### config.mk
export PLATFORM = asap7
export DESIGN_NAME = decode_queue_flat
export DESIGN_NICKNAME = d
export VERILOG_FILES = /design/src/rtl/decode_queue_if.sv /design/src/rtl/decode_queue.sv /design/src/flat_wrapper.sv
export SDC_FILE = /design/constraint.sdc
export NUM_CORES = 1
export LEC_CHECK = 0
export BUFFER_PORTS_ARGS = -buffer_cell BUFx2_ASAP7_75t_R
export CORE_ASPECT_RATIO = 1.75
export CORE_MARGIN = 2
export CORE_UTILIZATION = 40
export CORNER = TC
export CTS_CLUSTER_DIAMETER = 8
export DETAILED_ROUTE_END_ITERATION = 10
export PLACE_DENSITY_LB_ADDON = 0.12
export SLEW_MARGIN = 25
export SYNTH_ARGS = -nofsm -noshare
export SYNTH_HDL_FRONTEND = slang
export SYNTH_SLANG_ARGS = --single-unit
### constraint.sdc
# times in ps, capacitances in fF
create_clock -name clk -period 1055 [get_ports clk]
set_input_delay 52.75 -clock clk [delete_from_list [all_inputs] [get_ports clk]]
set_output_delay 52.75 -clock clk [all_outputs]
set_load 10 [all_outputs]
### src/rtl/decode_queue_if.sv
// Handshake and decoded-field bundle between fetch, decode_queue and the decode stage.
// The queue itself connects through the slave modport; the fetch/decode side connects through the master modport.
interface decode_queue_if #(
   parameter int CNT_W = 3
);
   logic             in_valid;
   logic             in_ready;
   logic [31:0]      in_instr;
   logic [31:0]      in_pc;
   logic             flush;
   logic             out_valid;
   logic             out_ready;
   logic [5:0]       opcode;
   logic [4:0]       rs;
   logic [4:0]       rt;
   logic [4:0]       rd;
   logic [4:0]       shamt;
   logic [5:0]       funct;
   logic [15:0]      imm16;
   logic [25:0]      imm26;
   logic [31:0]      ext_imm;
   logic [31:0]      jump_target;
   logic [31:0]      out_pc;
   logic [CNT_W-1:0] count;

   modport master (
      output in_valid, in_instr, in_pc, flush, out_ready,
      input  in_ready, out_valid, opcode, rs, rt, rd, shamt, funct,
             imm16, imm26, ext_imm, jump_target, out_pc, count
   );

   modport slave (
      input  in_valid, in_instr, in_pc, flush, out_ready,
      output in_ready, out_valid, opcode, rs, rt, rd, shamt, funct,
             imm16, imm26, ext_imm, jump_target, out_pc, count
   );
endinterface

### src/rtl/decode_queue.sv
// Instruction queue between fetch and decode. It buffers {instr, pc} pairs and
// presents the head entry already split into MIPS fields, with the extended immediate and the jump target.
module decode_queue #(
   parameter int DEPTH = 4,
   parameter int CNT_W = $clog2(DEPTH) + 1
) (
   input  logic          clk,
   input  logic          reset,
   decode_queue_if.slave q
);
   localparam int PTR_W = $clog2(DEPTH);

   logic [31:0]      instr_q [DEPTH];
   logic [31:0]      instr_d [DEPTH];
   logic [31:0]      pc_q    [DEPTH];
   logic [31:0]      pc_d    [DEPTH];
   logic [PTR_W-1:0] wr_ptr_q, wr_ptr_d;
   logic [PTR_W-1:0] rd_ptr_q, rd_ptr_d;
   logic [CNT_W-1:0] count_q, count_d;
   logic             push;
   logic             pop;
   logic [31:0]      head_instr;
   logic [31:0]      head_pc;
   logic [3:0]       pc4_hi;

   // Handshakes depend only on the registered count, so no input reaches these outputs combinationally.
   assign q.in_ready  = (count_q != CNT_W'(DEPTH));
   assign q.out_valid = (count_q != '0);
   assign q.count     = count_q;
   assign push        = q.in_valid && q.in_ready;
   assign pop         = q.out_valid && q.out_ready;

   always_comb begin
      wr_ptr_d = wr_ptr_q;
      rd_ptr_d = rd_ptr_q;
      count_d  = count_q;
      instr_d  = instr_q;
      pc_d     = pc_q;
      if (q.flush) begin
         wr_ptr_d = '0;
         rd_ptr_d = '0;
         count_d  = '0;
      end else begin
         if (push) begin
            instr_d[wr_ptr_q] = q.in_instr;
            pc_d[wr_ptr_q]    = q.in_pc;
            wr_ptr_d          = wr_ptr_q + PTR_W'(1);
         end
         if (pop) begin
            rd_ptr_d = rd_ptr_q + PTR_W'(1);
         end
         if (push && !pop) begin
            count_d = count_q + CNT_W'(1);
         end else if (!push && pop) begin
            count_d = count_q - CNT_W'(1);
         end
      end
   end

   always_ff @(posedge clk or posedge reset) begin
      if (reset) begin
         wr_ptr_q <= '0;
         rd_ptr_q <= '0;
         count_q  <= '0;
         for (int i = 0; i < DEPTH; i++) begin
            instr_q[i] <= '0;
            pc_q[i]    <= '0;
         end
      end else begin
         wr_ptr_q <= wr_ptr_d;
         rd_ptr_q <= rd_ptr_d;
         count_q  <= count_d;
         instr_q  <= instr_d;
         pc_q     <= pc_d;
      end
   end

   assign head_instr = instr_q[rd_ptr_q];
   assign head_pc    = pc_q[rd_ptr_q];
   // Upper nibble of head_pc+4: a carry into bit 28 occurs only when bits [27:2] are all ones.
   assign pc4_hi     = head_pc[31:28] + {3'b000, &head_pc[27:2]};

   always_comb begin
      q.opcode      = '0;
      q.rs          = '0;
      q.rt          = '0;
      q.rd          = '0;
      q.shamt       = '0;
      q.funct       = '0;
      q.imm16       = '0;
      q.imm26       = '0;
      q.ext_imm     = '0;
      q.jump_target = '0;
      q.out_pc      = '0;
      if (q.out_valid) begin
         q.opcode      = head_instr[31:26];
         q.rs          = head_instr[25:21];
         q.rt          = head_instr[20:16];
         q.rd          = head_instr[15:11];
         q.shamt       = head_instr[10:6];
         q.funct       = head_instr[5:0];
         q.imm16       = head_instr[15:0];
         q.imm26       = head_instr[25:0];
         q.out_pc      = head_pc;
         q.jump_target = {pc4_hi, head_instr[25:0], 2'b00};
         case (head_instr[31:26])
            6'h0C, 6'h0D, 6'h0E: q.ext_imm = {16'h0000, head_instr[15:0]};
            6'h0F:               q.ext_imm = {head_instr[15:0], 16'h0000};
            default:             q.ext_imm = {{16{head_instr[15]}}, head_instr[15:0]};
         endcase
      end
   end
endmodule
### src/flat_wrapper.sv
// flat-port wrapper written by rule: the top's interface ports become plain ports
module decode_queue_flat 
#(
   parameter int DEPTH = 4,
   parameter int CNT_W = $clog2(DEPTH) + 1
)
  (clk, reset, q_in_valid, q_in_instr, q_in_pc, q_flush, q_out_ready, q_in_ready, q_out_valid, q_opcode, q_rs, q_rt, q_rd, q_shamt, q_funct, q_imm16, q_imm26, q_ext_imm, q_jump_target, q_out_pc, q_count);
  decode_queue_if #(.CNT_W(CNT_W)) q_i ();
  input  logic clk;
  input  logic reset;
  input wire logic [$bits(q_i.in_valid)-1:0] q_in_valid;
  input wire logic [$bits(q_i.in_instr)-1:0] q_in_instr;
  input wire logic [$bits(q_i.in_pc)-1:0] q_in_pc;
  input wire logic [$bits(q_i.flush)-1:0] q_flush;
  input wire logic [$bits(q_i.out_ready)-1:0] q_out_ready;
  output wire logic [$bits(q_i.in_ready)-1:0] q_in_ready;
  output wire logic [$bits(q_i.out_valid)-1:0] q_out_valid;
  output wire logic [$bits(q_i.opcode)-1:0] q_opcode;
  output wire logic [$bits(q_i.rs)-1:0] q_rs;
  output wire logic [$bits(q_i.rt)-1:0] q_rt;
  output wire logic [$bits(q_i.rd)-1:0] q_rd;
  output wire logic [$bits(q_i.shamt)-1:0] q_shamt;
  output wire logic [$bits(q_i.funct)-1:0] q_funct;
  output wire logic [$bits(q_i.imm16)-1:0] q_imm16;
  output wire logic [$bits(q_i.imm26)-1:0] q_imm26;
  output wire logic [$bits(q_i.ext_imm)-1:0] q_ext_imm;
  output wire logic [$bits(q_i.jump_target)-1:0] q_jump_target;
  output wire logic [$bits(q_i.out_pc)-1:0] q_out_pc;
  output wire logic [$bits(q_i.count)-1:0] q_count;
  assign q_i.in_valid = q_in_valid;
  assign q_i.in_instr = q_in_instr;
  assign q_i.in_pc = q_in_pc;
  assign q_i.flush = q_flush;
  assign q_i.out_ready = q_out_ready;
  assign q_in_ready = q_i.in_ready;
  assign q_out_valid = q_i.out_valid;
  assign q_opcode = q_i.opcode;
  assign q_rs = q_i.rs;
  assign q_rt = q_i.rt;
  assign q_rd = q_i.rd;
  assign q_shamt = q_i.shamt;
  assign q_funct = q_i.funct;
  assign q_imm16 = q_i.imm16;
  assign q_imm26 = q_i.imm26;
  assign q_ext_imm = q_i.ext_imm;
  assign q_jump_target = q_i.jump_target;
  assign q_out_pc = q_i.out_pc;
  assign q_count = q_i.count;
  decode_queue #(.DEPTH(DEPTH), .CNT_W(CNT_W)) u_core (.clk(clk), .reset(reset), .q(q_i));
endmodule
==> impl_metrics.py, run 1 <==
metrics = {
    "clock_tree": {
        "cts_num_sinks": 263,
        "clk_latency_ps": 89,
        "root_buffer": "BUFx8",
        "cts_buffer_depth": 3,
        "h-tree-depth": 1,
        "cts_setup_buffers": 0,
        "clk_pin_slew_ps": 18,
        "cts_tree": "built",
        "numCtsBuffers": 18,
    },
    "sta": {
        "layout_setup_ws_ps": 354.3,
        "finalWorstPathRequiredPeriod_ps": 700.7,
        "slew_headroom": 0.2670,
        "post-route-period-util": 0.6642,
        "rsz0062_at_grt": "no",
        "hold_viol_final": 0,
        "holdWs_ps": 6.875,
        "max_freq_ghz": 1.427,
        "final-setup-viol-count": 0,
        "tns_ps": 0,
        "slew_violations": 0,
        "fin_skew_ps": 8.982,
        "tightest_slew_ps": 234.5,
    },
    "worst_setup_path": {
        "end_kind": "output port",
        "r2r-end": "u_core.q.count[0]",
        "worstSetupPathType": "flop to output port",
        "rr_worst_depth": 7,
        "cp_max_fo": 94,
        "start_kind": "flop",
        "arrival_ps": 648,
        "reg2reg_slack_ps": 615,
        "cp.required_ps": 1002,
        "reg2reg_from": "u_core.q.count[1]",
    },
    "cells_and_area": {
        "n_antenna_cell": 0,
        "postLayoutCellArea_um2": 253.4,
        "syn_to_final_growth_pct": 17.59,
        "drive_gt1_frac": 0.4512,
        "fin_cells": 2154,
        "fin_nets": 1986,
        "fillCellCount": 2766,
    },
    "routing": {
        "vias": 14510,
        "routed_wl_um": 5126,
        "avgViaCountPerCell": 6.738,
        "drt_iter0_markers": 327,
        "m3_length_um": 2515,
        "m4WireLength_um": 430,
        "drc": 0,
        "avgRoutedWirePerCell_um": 2.380,
        "drt-m2-wl_um": 2043,
        "drtAntennaViolNets": 0,
        "first_pass_iters": 4,
    },
    "place": {
        "dp_worst_setup_slack_ps": 467.4,
        "placed_area_um2": 238.2,
        "dp_hpwl_um": 3322,
        "placed_cells": 2045,
        "port_buffers": 241,
        "routabilityCongestion": 0.5381,
    },
    "run_status": {
        "status": "finished clean",
    },
    "die": {
        "row_count": 113,
        "core_um2": 532.2,
        "start_util": 0.4049,
        "die-area_um2": 747.6,
        "die_h_um": 34.70,
        "die_w_um": 21.54,
        "pin_count": 244,
    },
    "grt": {
        "overflow": 0,
        "grt_pass1_wl_um": 7778,
        "grt_pass1_vias": 13340,
        "grt_util_all_layers": 0.08030,
        "grt_max_degree": 177,
    },
    "synthesis": {
        "synthDistinctLibCells": 34,
        "synth_common_cells": "NAND2x1 (338), OA21x2 (288), DFFASRHQNx1 (263), BUFx2 (159), INVx1 (87)",
        "yosys_register_bits": 263,
        "yosysMostFrequentCell": "NAND2x1",
        "yosys.area.top_type": "DFFASRHQNx1",
        "synth.area.top_cells": "DFFASRHQNx1 (46%), NAND2x1 (14%), OA21x2 (14%), BUFx2 (5.4%), OA211x2 (4.2%)",
        "syn_avg_cell_area_um2": 0.1455,
        "ys.flop_type": "DFFASRHQNx1",
        "synth_area_um2": 215.5,
        "synthCells": 1481,
        "seq_area_frac_synth": 0.4627,
        "netlist.area_leader.share": 0.4627,
        "yosysWarnings": 1,
        "async_flop_share": 1.000,
    },
    "flow_run": {
        "maxCapViolations": 0,
    },
    "power": {
        "cellPowerDensity_mw_per_mm2": 5259,
        "peakVddDrop_uv": 1381,
        "leakage_nw": 187.1,
    },
    "hold_path": {
        "hp-start": "q_in_pc[9]",
        "whs_endpoint": "u_core.pc_q[9]",
        "min_path_type": "primary input to flop",
        "hold_depth": 3,
    },
}
==> final cells by class <==
| class | count | area (um^2) | area share |
|---|---|---|---|
| sequential | 263 | 99.70 | 0.3935 |
| multi-input combinational | 946 | 96.93 | 0.3826 |
| timing repair buffer | 334 | 26.19 | 0.1033 |
| tie | 265 | 11.59 | 0.04575 |
| tap | 226 | 6.590 | 0.02601 |
| clock buffer | 21 | 5.803 | 0.02290 |
| inverter | 89 | 4.024 | 0.01588 |
| clock inverter | 10 | 2.552 | 0.01007 |
==> layout by cell type, fill, tap and decap left out, drive strengths merged <==
master     count
OR2           20
AO21          35
AOI22         10
CKINVDC        6
INV           93
AND2          73
XNOR2          4
AO211         36
NOR3           1
OA21         288
AND4           2
TIELO          2
NAND2        338
DFFASRHQN    263
NOR2           8
AND3           8
TIEHI        263
OA211         77
AND5           3
OR4            5
XOR2           1
OAI21         16
OR3            2
BUF          355
AOI21         19
==> worst max-delay path by stage <==
stage                                   from                end
final                     u_core.rd_ptr_q[0]  q_jump_target[30]
after global routing      u_core.rd_ptr_q[0]  q_jump_target[31]
after CTS                 u_core.rd_ptr_q[0]  q_jump_target[30]
after detailed placement  u_core.rd_ptr_q[0]  q_jump_target[30]
after global placement    u_core.rd_ptr_q[0]  q_jump_target[31]
after floorplan                        reset  u_core.instr_q[0]
==> worst max-delay path, cell delays in order, from the launching register on <==
cell and delay (ps):
DFFASRHQNx1 64, BUFx10 34, BUFx24 32, BUFx24 49, INVx5 52, AO211x2 41, AOI22x1 16, AND5x1 49
AND4x1 66, AO21x1 31, AND3x2 28, BUFx2 39
==> metrics by stage <==
step	power, W	utilization
floorplan	0.001011	-
global placement	0.001086	0.4477
detailed placement	0.001088	0.4477
CTS	0.001342	0.4730
global route	0.001378	0.4761
finish	0.001332	0.4761
==> report_power, final <==
part | switching (W) | internal (W) | total (W)
clock | 0.000123 | 0.000125 | 0.000248
combinational | 0.000402 | 0.000244 | 0.000646
sequential | 0.0000582 | 0.000380 | 0.000438
total | 0.000584 | 0.000749 | 0.00133
==> logic make-up after synthesis <==
logic type,synth area share
AND/OR/NAND/NOR,0.1891
XOR/XNOR,0.003789
other,0.0004060
AO/OA/AOI/OAI,0.2570
flip-flops,0.4627
buffers and inverters,0.08708
==> metal layers <==
layer  vias to the layer above  part of all wire  global-route usage
M1                        5423                 -                   -
M2                        8375              0.40              0.1882
M3                         618              0.49              0.1656
M4                          95             0.084             0.02101
M5                           2             0.027             0.01629
M6                           0                 0                   0
M7                           -                 0                   0
==> what timing repair did <==
action,in CTS,in global routing
endpoints found under the setup margin,0,0
endpoints found under the hold margin,284,10
hold buffers,70,5
gates resized for setup,0,0
==> flip-flops by register name, indices dropped and copies added, names as in the netlist <==
| name | flops |
|---|---|
| u_core.rd_ptr_q | 2 |
| u_core.pc_q | 128 |
| u_core.q.count | 3 |
| u_core.instr_q | 128 |
| u_core.wr_ptr_q | 2 |
Note: power is estimated with default switching activity, not from simulation.
==> inputs of run 2 (changes only) <==
--- a/config.mk
+++ b/config.mk
@@ -5,6 +5,7 @@
 export SDC_FILE = /design/constraint.sdc
 export NUM_CORES = 1
 export LEC_CHECK = 0
+export ABC_AREA = 1
 export BUFFER_PORTS_ARGS = -buffer_cell BUFx2_ASAP7_75t_R
 export CORE_ASPECT_RATIO = 1.75
 export CORE_MARGIN = 2
==> constraint.sdc (replaced) <==
# times in ps, capacitances in fF
create_clock -name clk -period 615 [get_ports clk]
set_input_delay 30.75 -clock clk [delete_from_list [all_inputs] [get_ports clk]]
set_output_delay 30.75 -clock clk [all_outputs]
set_load 10 [all_outputs]
==> impl_metrics.py, run 2 <==
metrics = {
    "run_status": {
        "status": "finished clean",
    },
    "routing": {
        "drtAntennaViolNets": 0,
        "avgRoutedWirePerCell_um": 2.252,
        "drt_iter0_markers": 253,
        "first_pass_iters": 3,
        "drc": 0,
        "avgViaCountPerCell": 6.562,
        "routed_wl_um": 5288,
        "vias": 15410,
    },
    "synthesis": {
        "yosys.area.top_type": "DFFASRHQNx1",
        "syn_avg_cell_area_um2": 0.1436,
        "seq_area_frac_synth": 0.4604,
        "yosys_register_bits": 263,
        "async_flop_share": 1.000,
        "yosysWarnings": 1,
        "yosysMostFrequentCell": "AO21x1",
        "synth_area_um2": 216.5,
        "netlist.area_leader.share": 0.4604,
        "synthCells": 1508,
        "synth_common_cells": "AO21x1 (270), DFFASRHQNx1 (263), NOR2x1 (242), OA21x2 (147), NAND2x1 (146)",
        "synth.area.top_cells": "DFFASRHQNx1 (46%), AO21x1 (11%), NOR2x1 (9.8%), OA21x2 (6.9%), NAND2x1 (5.9%)",
        "ys.flop_type": "DFFASRHQNx1",
        "synthDistinctLibCells": 37,
    },
    "cells_and_area": {
        "syn_to_final_growth_pct": 22.27,
        "layout_commonest_cell": "BUFx2",
        "fin_nets": 2180,
        "fin_util": 0.4960,
        "n_antenna_cell": 0,
        "layout_common_cells": "BUFx2 (478), AO21x1 (270), DFFASRHQNx1 (263), TIEHIx1 (263), NOR2x1 (242)",
        "fillCellCount": 2837,
        "fin_cells": 2348,
        "drive_gt1_frac": 0.3723,
    },
    "clock_tree": {
        "clk_pin_slew_ps": 18,
        "holdBufCountCts": 224,
        "cts_tree": "built",
        "cts_setup_buffers": 0,
        "cts_resized": 0,
        "numCtsBuffers": 17,
        "h-tree-depth": 1,
        "root_buffer": "BUFx8",
        "cts_buffer_depth": 3,
        "cts_num_sinks": 263,
        "clk_latency_ps": 89,
    },
    "worst_setup_path": {
        "start_kind": "flop",
        "cp.required_ps": 584,
        "end_kind": "output port",
        "worstSetupPathType": "flop to output port",
        "critPathBufInv": 3,
        "cp_max_fo": 64,
        "arrival_ps": 539,
        "cp_top_family": "buffers and inverters",
        "critPathMaxStageDelay_ps": 77,
        "cp_slowest_cell": "INVx4",
        "crit_chain": "INVx4 -> BUFx3 -> NOR2x1 -> OAI22x1 -> NOR2x1 -> AND2x4 -> NAND2x2 -> NOR2x2 -> NAND3x2 -> OAI21x1 -> NAND2x2 -> BUFx2",
    },
    "sta": {
        "tns_ps": 0,
        "hold_viol_final": 0,
        "slew_violations": 0,
        "tightest_slew_ps": 248.9,
        "holdWs_ps": 3.014,
        "final-setup-viol-count": 0,
        "post-route-period-util": 0.9259,
        "rsz0062_at_grt": "no",
        "slew_headroom": 0.2221,
        "max_freq_ghz": 1.756,
        "fin_skew_ps": 9.306,
        "finalWorstPathRequiredPeriod_ps": 569.4,
    },
    "power": {
        "peakVddDrop_uv": 5405,
        "cellPowerDensity_mw_per_mm2": 15750,
        "leakage_nw": 184.9,
    },
    "grt": {
        "grt_max_degree": 129,
        "overflow": 0,
        "grt_util_all_layers": 0.08402,
        "grt_pass1_vias": 14640,
        "grt_pass1_wl_um": 8237,
    },
    "die": {
        "die_w_um": 21.59,
        "pin_count": 244,
        "row_count": 113,
        "die_h_um": 34.78,
        "start_util": 0.4056,
        "core_um2": 533.8,
        "die-area_um2": 750.7,
    },
    "place": {
        "placed_cells": 2078,
        "dp_hpwl_um": 3334,
        "routabilityCongestion": 0.5511,
        "port_buffers": 241,
    },
    "hold_path": {
        "min_path_type": "primary input to flop",
    },
    "flow_run": {
        "maxCapViolations": 0,
    },
}
[run 2: cell types whose count changed in the layout (fill, tap and decap cells not counted), moves of 14 or more]
cell	before	now
AO21x1	35	270
NOR2x1	7	242
NAND2x1	338	146
BUFx2	318	478
OA21x2	288	147
OA211x2	77	0
INVx1	85	31
OAI21x1	16	55
AO211x2	36	0
NOR2x2	1	24
AND2x2	72	51
OR2x2	19	3
AOI21x1	19	33
[run 2: worst paths after layout]
check,startpoint,to,slack [ps],depth (start not counted)
worst max-delay path,u_core.rd_ptr_q[0],q_jump_target[31],46,12
worst min-delay path,q_in_instr[31],u_core.instr_q[95],3,4
worst max register to register,u_core.q.count[0],u_core.pc_q[9],190,8
worst min register to register,u_core.q.count[1],u_core.q.count[1],67,1
max in group asynchronous,reset,u_core.instr_q[99],351,10
min in group asynchronous,reset,u_core.pc_q[70],17,6
[run 2: final cells by class]
cell class                 count  area, um^2  area share
tie                          265       11.59     0.04378
sequential                   263       99.70      0.3766
timing repair buffer         499       38.81      0.1466
clock buffer                  21       5.540     0.02093
inverter                      37       2.012    0.007600
multi-input combinational   1028       98.43      0.3718
clock inverter                 9       2.085    0.007875
tap                          226       6.590     0.02489
[run 2: stage by stage]
step	area [um^2]	setup slack [ps]	total power, W
floorplan	228.0	208.2	0.003395
global placement	238.0	147.2	0.003714
detailed placement	238.0	143.0	0.003720
CTS	262.0	43.86	0.004192
global route	264.8	21.42	0.004310
finish	264.8	45.56	0.004171
[run 2: metal layers]
layer / GRT usage / routed length, um
M3: 0.1731 / 2636
M4: 0.02822 / 527
M7: 0 / 0
M2: 0.1898 / 1989
M5: 0.01877 / 134
M6: 0 / 0
[run 2: cells by family (layout without fill, tap and decap cells)]
logic type             count (synthesis)  in the layout  share of synthesized area
AO/OA/AOI/OAI                        525            525                     0.2372
AND/OR/NAND/NOR                      501            501                     0.2159
flip-flops                           263            263                     0.4604
buffers and inverters                215            566                    0.08457
other                                  2            265                  0.0004040
XOR/XNOR                               2              2                   0.001481
[run 2: report_power, final]
part	total [W]	leakage (nW)	switching (W)	internal [W]
registers	0.00103	49.3	0.000183	0.000845
clock network	0.000401	10.1	0.000200	0.000201
logic	0.00274	126	0.00183	0.000912
[run 2: worst reg2reg max path, stage delays in order, from the launching register on]
cell,delay (ps)
DFFASRHQNx1,78
AND2x2,37
NAND2x2,15
AND3x1,43
AND2x2,37
NAND2x2,61
BUFx3,75
NAND2x1,34
OA21x2,24
==> inputs of run 3 (changes only) <==
--- a/config.mk
+++ b/config.mk
@@ -7,13 +7,13 @@
 export LEC_CHECK = 0
 export ABC_AREA = 1
 export BUFFER_PORTS_ARGS = -buffer_cell BUFx2_ASAP7_75t_R
-export CORE_ASPECT_RATIO = 1.75
 export CORE_MARGIN = 2
 export CORE_UTILIZATION = 40
 export CORNER = TC
 export CTS_CLUSTER_DIAMETER = 8
 export DETAILED_ROUTE_END_ITERATION = 10
 export PLACE_DENSITY_LB_ADDON = 0.12
+export REMOVE_ABC_BUFFERS = 1
 export SLEW_MARGIN = 25
 export SYNTH_ARGS = -nofsm -noshare
 export SYNTH_HDL_FRONTEND = slang
==> impl_metrics.py, run 3 (synthesis gave the netlist of run 2 again) <==
metrics = {
    "run_status": {
        "status": "finished clean",
    },
    "place": {
        "dp_hpwl_um": 3243,
        "placed_area_um2": 236.9,
        "port_buffers": 241,
        "placed_cells": 2022,
        "routabilityCongestion": 0.5319,
    },
    "die": {
        "die-area_um2": 743.4,
        "row_count": 85,
        "core_um2": 531.7,
        "die_h_um": 27.27,
        "pin_count": 244,
        "die_w_um": 27.27,
        "start_util": 0.4073,
    },
    "clock_tree": {
        "cts_buffer_depth": 3,
        "h-tree-depth": 1,
        "cts_resized": 0,
        "clk_latency_ps": 96,
        "numCtsBuffers": 27,
        "root_buffer": "BUFx8",
        "cts_setup_buffers": 0,
        "holdBufCountCts": 268,
        "cts_num_sinks": 263,
        "cts_tree": "built",
        "clk_pin_slew_ps": 17,
    },
    "worst_setup_path": {
        "end_kind": "output port",
        "reg2reg_slack_ps": 168,
        "crit_start": "u_core.rd_ptr_q[0]",
        "worstSetupPathType": "flop to output port",
        "cp.required_ps": 584,
        "start_kind": "flop",
        "rr_worst_depth": 8,
        "reg2reg_from": "u_core.q.count[0]",
        "r2r-end": "u_core.pc_q[35]",
        "arrival_ps": 556,
        "cp_max_fo": 62,
    },
    "cells_and_area": {
        "fillCellCount": 2889,
        "layout_commonest_cell": "BUFx2",
        "n_antenna_cell": 0,
        "fin_util": 0.5049,
        "fin_cells": 2339,
        "postLayoutCellArea_um2": 268.4,
        "fin_nets": 2218,
        "syn_to_final_growth_pct": 23.96,
        "drive_gt1_frac": 0.3859,
        "layout_common_cells": "BUFx2 (509), AO21x1 (270), DFFASRHQNx1 (263), TIEHIx1 (263), NOR2x1 (242)",
    },
    "sta": {
        "hold_viol_final": 0,
        "post-route-period-util": 0.9536,
        "fin_skew_ps": 10.04,
        "rsz0062_at_grt": "no",
        "tns_ps": 0,
        "slew_violations": 0,
        "finalWorstPathRequiredPeriod_ps": 586.4,
        "slew_headroom": 0.2749,
        "max_freq_ghz": 1.705,
        "tightest_slew_ps": 232.0,
        "final-setup-viol-count": 0,
        "holdWs_ps": 8.454,
    },
    "routing": {
        "avgRoutedWirePerCell_um": 2.258,
        "first_pass_iters": 3,
        "drt_iter0_markers": 307,
        "avgViaCountPerCell": 6.735,
        "routed_wl_um": 5281,
        "vias": 15750,
        "drc": 0,
        "drtAntennaViolNets": 0,
    },
    "grt": {
        "grt_pass1_vias": 14700,
        "grt_util_all_layers": 0.08392,
        "use_m4": 0.02366,
        "use_m3": 0.1692,
        "grt_pass1_wl_um": 8184,
        "grtUsagem2": 0.2014,
        "overflow": 0,
        "grt_max_degree": 129,
        "gr-max-usage-layer": "M2",
    },
    "hold_path": {
        "min_path_type": "primary input to asynchronous set/reset pin",
    },
    "power": {
        "leakage_nw": 191.5,
        "cellPowerDensity_mw_per_mm2": 16200,
        "peakVddDrop_uv": 6043,
    },
    "flow_run": {
        "maxCapViolations": 0,
    },
}
## run 3: cell types whose count changed in the layout (fill, tap and decap cells not counted), sizes merged
cell,before,now
BUF,520,558
INV,41,50
## run 3: power by group
group	internal (W)	switching, W
Combinational	0.000924	0.00183
Clock	0.000325	0.000241
Sequential	0.000848	0.000182
## run 3: cell type report
cell class	count	area, um^2	share of cell area
clock buffers	31	8.952	0.03335
clock inverters	18	3.047	0.01135
inverters	37	1.954	0.007279
multi-input cells	1028	98.43	0.3667
flip-flops and latches	263	99.70	0.3714
well taps	170	4.957	0.01847
tie cells	265	11.59	0.04318
repair buffers	527	39.79	0.1482
## run 3: worst max path at each step
| stage | end | cells after the start |
|---|---|---|
| after global placement | q_jump_target[31] | 13 |
| after floorplan | q_ext_imm[16] | 7 |
| after detailed placement | q_jump_target[31] | 13 |
| after CTS | q_jump_target[31] | 13 |
| final | q_jump_target[31] | 13 |
| after global routing | q_jump_target[31] | 13 |
## run 3: worst max-delay path, cell delays in order, from the launching register on
cell and delay [ps]:
DFFASRHQNx1 75, INVx4 66, BUFx3 59, NOR2x1 18, NOR2x1 14, NOR2x1 24, NAND2x2 18, NOR2x1 14
NAND2x1 19, NOR2x2 19, NAND3x2 21, OAI21x1 17, NAND2x2 16, BUFx2 38
## run 3: stage by stage
step	worst slack, ps	total power [W]
2_1_floorplan	-607.1	0.003266
3_3_place_gp	143.4	0.003712
3_5_place_dp	142.0	0.003719
4_1_cts	38.37	0.004379
5_1_grt	8.757	0.004490
6_report	28.55	0.004348
## run 3: per-layer routing
layer | wire (um) | share of wire
M4 | 466 | 0.088
M5 | 178 | 0.034
M2 | 2116 | 0.40
M6 | 0 | 0
M7 | 0 | 0
M3 | 2520 | 0.48
